`src/rtl/q3_gate_sweep_ctrl.sv`:
```
// Exhaustive sweep sequencer for the muxed four-variable gate evaluator.
// Walks each function through all 16 vectors and records the SOP truth table and any SOP/POS disagreement.
module q3_gate_sweep_ctrl #(
  parameter int unsigned NUM_FUNCS = 4,
  parameter int unsigned SETTLE    = 0
) (
  input  logic        clk,
  input  logic        rst,
  input  logic        start,
  input  logic        abort,
  output logic [1:0]  sel,
  output logic [3:0]  vec,
  input  logic        sop_in,
  input  logic        pos_in,
  output logic        busy,
  output logic        done,
  output logic [63:0] tt,
  output logic [3:0]  mismatch,
  output logic [6:0]  err_count
);

  localparam int unsigned SEL_W = 2;
  localparam int unsigned VEC_W = 4;
  localparam int unsigned CNT_W = 4;
  localparam int unsigned ERR_W = 7;
  localparam logic [SEL_W-1:0] LAST_SEL  = SEL_W'(NUM_FUNCS - 1);
  localparam logic [VEC_W-1:0] LAST_VEC  = '1;
  localparam logic [CNT_W-1:0] SETTLE_LD = CNT_W'(SETTLE);

  typedef enum logic [1:0] {
    IDLE = 2'd0,
    EVAL = 2'd1,
    DONE = 2'd2
  } state_t;

  state_t state, state_nxt;

  logic [CNT_W-1:0] cnt, cnt_nxt;
  logic [SEL_W-1:0] sel_nxt;
  logic [VEC_W-1:0] vec_nxt;
  logic [63:0]      tt_nxt;
  logic [3:0]       mismatch_nxt;
  logic [ERR_W-1:0] err_count_nxt;
  logic             busy_nxt, done_nxt;
  logic             accept_c, sample_c, last_c;

  // abort outranks both start (in IDLE) and a pending sample (in EVAL)
  assign accept_c = (state == IDLE) && start && !abort;
  assign sample_c = (state == EVAL) && !abort && (cnt == '0);
  assign last_c   = sample_c && (sel == LAST_SEL) && (vec == LAST_VEC);

  always_ff @(posedge clk or posedge rst) begin
    if (rst) state <= IDLE;
    else     state <= state_nxt;
  end

  always_comb begin
    state_nxt = state;
    case (state)
      IDLE:    if (accept_c) state_nxt = EVAL;
      EVAL: begin
        if (abort)       state_nxt = IDLE;
        else if (last_c) state_nxt = DONE;
      end
      DONE:    state_nxt = IDLE;
      default: state_nxt = IDLE;
    endcase
  end

  always_comb begin
    cnt_nxt       = cnt;
    sel_nxt       = sel;
    vec_nxt       = vec;
    tt_nxt        = tt;
    mismatch_nxt  = mismatch;
    err_count_nxt = err_count;
    busy_nxt      = (state_nxt == EVAL);
    done_nxt      = (state_nxt == DONE);

    if (accept_c) begin
      tt_nxt        = '0;
      mismatch_nxt  = '0;
      err_count_nxt = '0;
      sel_nxt       = '0;
      vec_nxt       = '0;
      cnt_nxt       = SETTLE_LD;
    end else if ((state == EVAL) && !abort) begin
      if (cnt != '0) begin
        cnt_nxt = cnt - CNT_W'(1);
      end else begin
        tt_nxt[{sel, vec}] = sop_in;
        if (sop_in != pos_in) begin
          mismatch_nxt[sel] = 1'b1;
          err_count_nxt     = err_count + ERR_W'(1);
        end
        // sel/vec freeze on the final sample so they read back the last vector
        if (!last_c) begin
          cnt_nxt = SETTLE_LD;
          vec_nxt = vec + VEC_W'(1);
          if (vec == LAST_VEC) sel_nxt = sel + SEL_W'(1);
        end
      end
    end
  end

  always_ff @(posedge clk or posedge rst) begin
    if (rst) begin
      cnt       <= '0;
      sel       <= '0;
      vec       <= '0;
      tt        <= '0;
      mismatch  <= '0;
      err_count <= '0;
      busy      <= 1'b0;
      done      <= 1'b0;
    end else begin
      cnt       <= cnt_nxt;
      sel       <= sel_nxt;
      vec       <= vec_nxt;
      tt        <= tt_nxt;
      mismatch  <= mismatch_nxt;
      err_count <= err_count_nxt;
      busy      <= busy_nxt;
      done      <= done_nxt;
    end
  end

endmodule
```
`config.mk`:
```
export PLATFORM = asap7
export DESIGN_NAME = q3_gate_sweep_ctrl
export DESIGN_NICKNAME = d
export VERILOG_FILES = /design/src/rtl/q3_gate_sweep_ctrl.sv
export SDC_FILE = /design/constraint.sdc
export NUM_CORES = 1
export LEC_CHECK = 0
export BUFFER_PORTS_ARGS = -buffer_cell BUFx4_ASAP7_75t_R
export CORE_ASPECT_RATIO = 1.5
export CORE_MARGIN = 1
export CORE_UTILIZATION = 52
export CORNER = TC
export DETAILED_ROUTE_END_ITERATION = 6
export PLACE_DENSITY = 0.79
export SLEW_MARGIN = 20
export SYNTH_ARGS = -nofsm -noshare
export SYNTH_HDL_FRONTEND = slang
export SYNTH_SLANG_ARGS = --single-unit
```
`constraint.sdc`:
```
# times in ps, capacitances in fF
create_clock -name clk -period 270 [get_ports clk]
set_clock_uncertainty 10 [all_clocks]
set_input_delay 0 -clock clk [delete_from_list [all_inputs] [get_ports clk]]
set_output_delay 0 -clock clk [all_outputs]
set_load 5 [all_outputs]
```
==> impl_results.md, run 1 <==
* CP peak stage delay at 64 ps
* Total Wirelength at roughly 1800 µm
* Synth top area share at 44.6%
* Root Buffer: BUFx4
* Routed WL per cell at 1.94 µm
* DRC at 0
* Core area at 138 µm²
* R2R cell count at 6
* Total Nets Final at ~800
* Chip Height at 16.6 µm
* Clk sink count at between 80 and 90
* Largest net degree at the start of global routing at 88
* Synth Register Bits at 87
* M4 wire len at between 150 and 200 µm
* FF/Latch Area at around 33 µm²
* Most used cell, CP: BUFx6f
* FF-to-FF Start: cnt[3]$_DFFE_PP0P_
* Seq/Total Area, Yosys at 44.6%
* Final period utilization at 104%
* Area share of fa/ha/maj cells after synthesis at 0%
* Mean Syn Cell Area at 0.138 µm²
* Final core occ at 72.9%
* Ys flop type: DFFASRHQNx1
* Port Buffer Count at 88
* Endpoints failing hold at 1
* Outcome: finished with violations
* Critical Path RT at 308 ps
* M3 wire length at 996 µm
* Worst setup SP type: flop
* Placed Cells at 842
* Worst-path cell chain: AND4x2 > AND5x2 > BUFx6f > BUFx6f > AND3x1 > OA21x2
* Antenna Violating Nets Remaining at 0
* Vias in the first global route at 5417
* Failing checks: negative hold slack, negative setup slack
* # rows at 53
* Leak at 102 nW
* M2 WL at 522 µm
* Io pins at between 80 and 90
* First-pass iteration count of the detailed router at 5
* Main combinational cell family by area after synthesis: compound AO/OA/AOI/OAI gates
* Fin. max-slew vios at 0
* Hpwl dp at 1260 µm
* Multi-input logic area at 32.9 µm²
* Xor-xnor portion of the synthesized cell area at 0.434%
* Max_cap viols at 0
* Flop2flop setup slack at -12 ps
* Routed via count at around 6200
* Setup Crit Path Kind: reg2reg
* H-Tree Level Count at 3
* Worst skew pair latency at 66 ps
* Synth area leaders: DFFASRHQNx1, AOI21x1, AND3x1, OA21x2, INVx1
* Worst Max-Slew Pin Slew at 171 ps
* Post-synthesis compound-gate area fraction at 23.3%
* Final hold slack at -1.77 ps
* Layout Area Growth over Synthesis at 36.3%
* Clk buf depth at 2
* RD Place Congestion at 0.563
* Total congestion overflow at 0
* Synth cell types at 35
* RSZ-0062 raised after global routing: yes
* Starting Density at 53.5%
* Max VDD drop at 3.37 mV
* Slew Limit Headroom at 46.7%
* Die X at ~12 µm
* GR M4 Demand/Resource at 2.14%
* # diodes at 0
* Mapped Cells at roughly 540
* Hold Crit Class: in2async
* Final min period at 282 ps
* Gr usage total at 10.3%
* Slowest library cell on the worst path: DFFASRHQNx1
* Vias/cell at 6.83
* Die area at 195 µm²
* Setup-failing EPs final at 60
* Layout Cells excl Fill at 907
* Maximum clock frequency at between 3000 and 4000 MHz
* DRT iter0 DRCs at 164
* Simple-Gate Fraction of Synth Area at between 10% and 20%
* Grt peak-use layer: M3
* Mapped cell area at approximately 74 µm²
* Ys Warns at 1
* Async set-reset flop share out of synthesis at 100%
* CTS tree: done
* Critical Path AT at 320 ps
* CTS Buf Count at 9
* RR Endpoint: tt[36]$_DFFE_PP0P_
* Post-synth top area cell: DFFASRHQNx1
* Fill count at around 660
* Crit Path Max Fanout at 6
* P per Cell Area at around 7900 nW/µm²
* CP Capture Type: flop
* Worst-path clk slew at roughly 26 ps
* M2 Use GR at a little over a fifth
* M3 Track Usage GR at 23.5%
* Setup ws final at -12.1 ps
* Global-route wire length before repair at ~2600 µm
* Share of layout cells above drive strength 1 at 39.3%
-- where the power goes --
group          total, mW  internal (mW)  switching (mW)
clock network      0.236          0.110           0.126
registers          0.248          0.234          0.0132
logic              0.317          0.144           0.174
-- state kept, by name, indices dropped and copies added (netlist names) --
signal / flops
cnt: 4
err_count: 7
vec: 4
tt: 64
sel: 2
busy: 1
done: 1
mismatch: 4
-- worst max-delay path, delay by kind of cell (launching register included) --
| kind | cells | cell delay [ps] |
|---|---|---|
| AO/OA/AOI/OAI | 1 | 23 |
| AND/OR/NAND/NOR | 3 | 117 |
| buffers and inverters | 2 | 47 |
| flip-flops | 1 | 64 |
-- synth_stat cells, types with 9 or more instances --
cell,instances
AOI21x1,66
BUFx2,32
AND4x1,15
INVx1,90
AND5x1,9
DFFASRHQNx1,87
OR5x1,9
AND2x2,11
AO21x1,21
AND3x1,73
OA21x2,57
-- final cells by class --
type	count	area share (%)
flip-flops and latches	87	32.7
clock buffers	13	1.56
tie cells	87	3.78
well taps	106	3.07
clock inverters	2	0.145
repair buffers	209	21.9
inverters	92	4.12
multi-input cells	311	32.7
-- placed cells by master (no fill, tap or decap), drive strengths merged --
master     count
NAND2          4
OR4            8
OR3            8
AND2          11
TIEHI         87
AOI22          1
AND4          16
OA211          4
AO221          1
AOI21         66
AND5          11
OR5            9
BUF          222
NOR2           5
AO32           4
DFFASRHQN     87
INV           94
AO21          21
OAI21          3
AOI211         1
OR2            1
XNOR2          1
OA21          57
AND3          73
NAND3          3
XOR2           1
NOR3           1
AO22           1
-- per-layer routing --
| layer | share of wire (%) | vias up |
|---|---|---|
| M1 | - | 2274 |
| M3 | 57 | 467 |
| M5 | 3.2 | 0 |
| M6 | 0 | 0 |
| M2 | 30 | 3375 |
| M7 | 0 | - |
| M4 | 10 | 75 |
-- worst max-delay path by stage --
stage	from	endpoint	slack, ps	cells past startpoint
after floorplan	cnt[0]$_DFFE_PP0P_	err_count[6]$_DFFE_PP0P_	-13	5
after global placement	cnt[2]$_DFFE_PP0P_	tt[9]$_DFFE_PP0P_	5	5
after detailed placement	cnt[1]$_DFFE_PP0P_	tt[62]$_DFFE_PP0P_	-1	5
after CTS	cnt[1]$_DFFE_PP0P_	tt[52]$_DFFE_PP0P_	-3	5
after global routing	cnt[1]$_DFFE_PP0P_	tt[36]$_DFFE_PP0P_	-16	6
final	cnt[3]$_DFFE_PP0P_	tt[36]$_DFFE_PP0P_	-12	6
-- logic make-up (layout without fill, tap and decap cells) --
logic type / Yosys count / after routing
simple gates: 150 / 150
compound gates: 159 / 159
buf+inv: 137 / 316
xor+xnor: 2 / 2
other cells: 1 / 87
flops: 87 / 87
-- repair_timing --
item / 4_1_cts / 5_1_grt
setup buffers: 0 / 37
cloned: 0 / 6
pin swaps: 0 / 17
endpoints found under the hold margin: 93 / 0
hold buffers: 7 / 0
resized for setup: 3 / 30
endpoints found under the setup margin: 36 / 68
-- through the flow --
step           hold slack (ps)  TNS (ps)  cell area, µm²  worst slack, ps  power, mW
4_1_cts                   1.70     -41.5            95.2            -3.50      0.757
3_5_place_dp              44.0     -1.37            92.7            -1.29      0.525
6_report                 -1.77      -308             101            -12.1      0.801
2_1_floorplan             24.0      -401            78.3            -13.1      0.451
3_3_place_gp              42.5         0            92.7             4.85      0.521
5_1_grt                   2.57      -628             101            -15.8      0.824
No activity file was read; power rests on OpenSTA's default activity.
==> run 2, diff against run 1 <==
- GPL_TIMING_DRIVEN: unset -> 0
- MAX_ROUTING_LAYER: unset -> M5
==> run 2 against run 1 <==
- the run ends with negative setup slack unresolved
- clock-buffer cell count up 1
- combinational power down 6.6%
- die area unchanged
- final cell count down 3.9%
- flip-flop and latch count unchanged
- clock power up 6%
- sequential power down 2%
- global-route usage up 4.4 points
- setup slack better by 0.40 ps
- critical endpoint is now tt[62]$_DFFE_PP0P_
- largest power group unchanged
- highest routed layer unchanged
==> impl_results.md, run 2 (synthesis gave the netlist of run 1 again) <==
* Largest registers: tt (64), err_count (7)
* Global-route wire length before repair at around 2900 µm
* M2 WL at 554 µm
* Commonest non-fill, non-tap cells in the layout: BUFx4, DFFASRHQNx1, TIEHIx1
* Final hold slack at ~6.3 ps
* H-Tree Level Count at 3
* Leak at around 94 nW
* GR M4 Demand/Resource at 2.24%
* Antenna Violating Nets Remaining at 0
* Max_cap viols at 0
* Commonest non-fill, non-tap cell in the layout: BUFx4
* Die X at 11.7 µm
* Layout Cells excl Fill at a little under 900
* Port Buffer Count at 88
* Endpoints failing hold at 0
* CTS Buf Count at 9
* Fin. max-slew vios at 0
* DRC at 0
* M2 Use GR at a little under a quarter
* Slowest library cell on the worst path: DFFASRHQNx1
* Hold-critical path depth at 5
* Crit path buf inv count at 2
* M3 Track Usage GR at 26.5%
* Total congestion overflow at 0
* Fill count at 763
* Top reg by flops: tt
* Crit Path Max Fanout at 5
* Root Buffer: BUFx4
* Vias/cell at a little under 7
* Family with the most delay on the worst path: simple AND/OR/NAND/NOR gates
* First-pass iteration count of the detailed router at 4
* Largest register FFs at 64
* Gr usage total at about 15%
* FF/Latch Area at about 33 µm²
* Failing checks: negative setup slack
* Outcome: finished with violations
* Final TNS setup at -314 ps
* Chip Height at 16.6 µm
* Hold Path Origin: pos_in
* RR Endpoint: tt[62]$_DFFE_PP0P_
* Routed WL per cell at roughly 2 µm
* Setup Crit Path Kind: reg2reg
* Hpwl dp at 1370 µm
* R2R cell count at 6
* Worst Hold End: err_count[5]$_DFFE_PP0P_
* Clk sink count at 87
* RSZ-0062 raised after global routing: yes
* Total Wirelength at between 1500 and 2000 µm
* Die area at 195 µm²
* RD Place Congestion at about 0.62
* Critical Path RT at 306 ps
* Placed Cells at approximately 820
* Largest net degree at the start of global routing at 33
* Vias in the first global route at 5633
* CP Capture Type: flop
* Flop2flop setup slack at -12 ps
* Worst-path clk slew at around 28 ps
* Worst setup SP type: flop
* M4 wire len at 148 µm
* Max VDD drop at roughly 3.5 mV
* Critical Path AT at 318 ps
* # diodes at 0
* Routed via count at 5929
* Worst-case setup slack after placement at -33.8 ps
* Setup ws final at -11.7 ps
* M3 wire length at 1030 µm
* Share of layout cells above drive strength 1 at 37.7%
* FF-to-FF Start: cnt[2]$_DFFE_PP0P_
* Setup-failing EPs final at 49
* Hold Crit Class: in2reg
* Maximum clock frequency at 3550 MHz
* CP peak stage delay at ~66 ps
* P per Cell Area at just over 8000 nW/µm²
* Worst Max-Slew Pin Slew at 137 ps
* CTS tree: done
* Multi-input logic area at 33.5 µm²
* Total Nets Final at 768
* Worst skew pair latency at 66 ps
* # rows at 53
* Final min period at approximately 280 ps
* Grt peak-use layer: M3
* Core area at 138 µm²
* DRT iter0 DRCs at 136
* Io pins at between 80 and 90
* Layout Area Growth over Synthesis at 32.5%
* Final period utilization at 104%
* Clk buf depth at 2
* Starting Density at 53.5%
* Slew Limit Headroom at roughly 57%
* Final core occ at 70.8%
* Worst-path cell chain: BUFx3 > NAND3x2 > OR5x1 > BUFx3 > OR5x1 > AOI21x1
-- run 2: cell count changes in the layout (fill, tap and decap cells not counted), sizes merged --
cell / previous run / this run
BUF: 222 / 188
INV: 94 / 93
-- run 2: timing repair --
item / 4_1_cts / 5_1_grt
resized for setup: 17 / 18
setup endpoints to repair: 84 / 70
pin swaps: 4 / 7
hold endpoints to repair: 48 / 0
cloned: 1 / 1
setup buffers: 19 / 7
hold buffers: 11 / 0
-- run 2: final cells by class --
cell class	instances	share of cell area [%]
Multi-Input combinational cell	311	34.2
Clock inverter	1	0.0893
Tie cell	87	3.88
Sequential cell	87	33.7
Timing Repair Buffer	129	13.7
Buffer	45	5.33
Inverter	92	4.23
Clock buffer	14	1.82
Tap cell	106	3.15
-- run 2: worst reg2reg max path: cells and delay by family (launching register included) --
family | cells | stage delay (ps)
AO/OA/AOI/OAI | 1 | 15
buffers and inverters | 2 | 52
flip-flops | 1 | 66
AND/OR/NAND/NOR | 3 | 119
-- run 2: metrics by stage --
step | power, mW | instance area, µm²
finish | 0.791 | 98.0
global route | 0.814 | 98.0
CTS | 0.780 | 96.4
detailed placement | 0.501 | 91.1
global placement | 0.495 | 90.4
floorplan | 0.451 | 78.3
-- run 2: worst max-delay path by stage --
stage / from / slack, ps / depth (start not counted) / endpoint
2_1_floorplan: cnt[0]$_DFFE_PP0P_ / -13 / 5 / err_count[6]$_DFFE_PP0P_
3_3_place_gp: rst / -55 / 2 / mismatch[3]$_DFFE_PP0P_
3_5_place_dp: cnt[0]$_DFFE_PP0P_ / -34 / 5 / err_count[6]$_DFFE_PP0P_
4_1_cts: vec[3]$_DFFE_PP0P_ / -7 / 5 / tt[62]$_DFFE_PP0P_
5_1_grt: cnt[2]$_DFFE_PP0P_ / -16 / 6 / tt[62]$_DFFE_PP0P_
6_report: cnt[2]$_DFFE_PP0P_ / -12 / 6 / tt[62]$_DFFE_PP0P_
-- run 2: layer usage --
metal  vias up  share of wire, %
M7           -                 0
M3         358                58
M2        3304                31
M6           0                 0
M5           0               2.9
M1        2202                 -
M4          65               8.3
-- run 2: report_power, final --
part           leakage [nW]  switching, mW  internal [mW]  total (mW)
logic                  79.5          0.174          0.122       0.296
registers              12.3        0.00929          0.234       0.244
clock network          2.40          0.127          0.124       0.251
total                  94.2          0.311          0.480       0.791
==> run 3, diff against run 2 <==
- CORE_UTILIZATION: 52 -> 62
- PLACE_DENSITY: 0.79 -> 0.88
- SKIP_CTS_REPAIR_TIMING: unset -> 1
- SKIP_LAST_GASP: unset -> 1
- clock period: 270 -> 340 ps (I/O delays scaled with it)
==> run 3 against run 2 <==
- the run now ends clean
- flip-flop and latch count unchanged
- via count up 0.51%
- clock power down 32%
- wire length down 4.9%
- global-route usage up 1.4 points
- power down 28%
- die area down 14%
- sequential share of layout area up 2.0 points
- sequential power down 18%
- clock-buffer cell count down 1
- setup slack better by 34 ps
- core utilization up 8.1 points
==> impl_results.md, run 3 (synthesis gave the netlist of run 1 again) <==
* Crit Path Max Fanout at 10
* FF-to-FF Start: cnt[0]$_DFFE_PP0P_
* Gr usage total at 16.2%
* CTS tree: done
* Maximum clock frequency at between 3000 and 4000 MHz
* H-Tree Level Count at 3
* Global-route wire length before repair at about 2700 µm
* Hold Crit Class: in2async
* Setup Crit Path Kind: reg2reg
* Worst setup SP type: flop
* P per Cell Area at 6140 nW/µm²
* Antenna Violating Nets Remaining at 0
* Layout Area Growth over Synthesis at 25.1%
* M3 wire length at 978 µm
* Slew Limit Headroom at 71.7%
* CP Capture Type: flop
* First-pass iteration count of the detailed router at 3
* # diodes at 0
* Total congestion overflow at 0
* Final instance area at 92.5 µm²
* Vias/cell at ~7.1
* Placed Area at 90.2 µm²
* Leak at 83.3 nW
* Final hold slack at around 2.7 ps
* Clk buf depth at 2
* Root Buffer: BUFx4
* Outcome: completed
* Endpoints failing hold at 0
* Final min period at 318 ps
* Max VDD drop at 2.43 mV
* Critical Path Start: cnt[0]$_DFFE_PP0P_
* Worst-path clk slew at 27 ps
* Final TNS setup at 0 ps
* Commonest non-fill, non-tap cells in the layout: BUFx4, INVx1, DFFASRHQNx1, TIEHIx1, AND3x1
* R2R cell count at 6
* Routed WL per cell at 2.03 µm
* Worst Max-Slew Pin Slew at 90.5 ps
* Chip Height at around 15 µm
* Top reg by flops: tt
* Port Buffer Count at 88
* Crit path buf inv count at 2
* Worst-case setup slack after placement at 30.6 ps
* Largest register FFs at 64
* Total Nets Final at about 740
* # rows at 49
* RR Endpoint: tt[26]$_DFFE_PP0P_
* Setup ws final at 22.3 ps
* Final period utilization at 93.4%
* Die X at 10.9 µm
* Starting Density at 63.1%
* M2 WL at 513 µm
* Routed via count at slightly below 6000
* Max_cap viols at 0
* Critical Path AT at 357 ps
* Flop2flop setup slack at 22 ps
* CP peak stage delay at 85 ps
* Total Wirelength at 1700 µm
* Vias in the first global route at 5366
* Hpwl dp at roughly 1300 µm
* Commonest non-fill, non-tap cell in the layout: BUFx4
* CTS Buf Count at 9
* Largest registers: tt (64), err_count (7)
* Die area at around 170 µm²
* M4 wire len at 157 µm
* Family with the most delay on the worst path: simple AND/OR/NAND/NOR gates
* DRT iter0 DRCs at about 180
* Fin. max-slew vios at 0
* Setup-failing EPs final at 0
* Critical Path RT at around 380 ps
* Io pins at 89
* Worst skew pair latency at 65 ps
* Slowest library cell on the worst path: DFFASRHQNx1
* Core area at 117 µm²
* Most used cell, CP: BUFx6f
* Clk sink count at a little under 90
* RD Place Congestion at 0.624
* RSZ-0062 raised after global routing: no
* Worst-path cell chain: AND4x2 > AND5x2 > BUFx6f > BUFx6f > AND3x1 > OA21x2
* DRC at 0
* Share of layout cells above drive strength 1 at 32.8%
* Tot Pwr at ~0.57 mW
* Largest net degree at the start of global routing at 38
==> run 3: cell count changes in the layout (fill, tap and decap cells not counted), sizes merged <==
cell,change
INV,+2
BUF,-30
==> run 3: per-layer routing <==
metal	global-route usage [%]	vias to the layer above	part of all wire, %
M3	29.3	483	58
M6	-	0	0
M1	-	2149	-
M7	-	-	0
M5	3.38	0	2.9
M4	2.84	59	9.2
M2	24.3	3268	30
==> run 3: worst min-delay path: cells and delay by family <==
family   cells  cell delay, ps
buf+inv      6             108
==> run 3: cell type report <==
cell class / count / area [µm²]
flip-flops and latches: 87 / 33.0
multi-input cells: 311 / 32.3
fillers: 589 / 24.7
repair buffers: 100 / 10.4
plain buffers: 45 / 4.61
inverters: 92 / 4.08
tie cells: 87 / 3.81
well taps: 98 / 2.86
clock buffers: 13 / 1.31
clock inverters: 3 / 0.219
==> run 3: power by group <==
group          internal [mW]  total (mW)  switching, mW
Combinational         0.0741       0.198          0.124
Clock                 0.0697       0.171          0.101
Sequential             0.186       0.199         0.0124
==> run 3: how the worst max path moves through the flow <==
stage                                    endpoint  slack [ps]  cells after the start
after detailed placement       tt[26]$_DFFE_PP0P_          31                      6
after global routing           tt[24]$_DFFE_PP0P_          15                      6
after CTS                      tt[26]$_DFFE_PP0P_          25                      6
after global placement    mismatch[3]$_DFFE_PP0P_          15                      2
after floorplan                tt[24]$_DFFE_PP0P_          49                      6
final                          tt[26]$_DFFE_PP0P_          22                      6
==> run 3: through the flow <==
step | util, % | std cells
2_1_floorplan | - | 622
3_3_place_gp | 76.4 | 808
3_5_place_dp | 77.0 | 810
4_1_cts | 78.3 | 826
5_1_grt | 78.9 | 836
6_report | 78.9 | 836
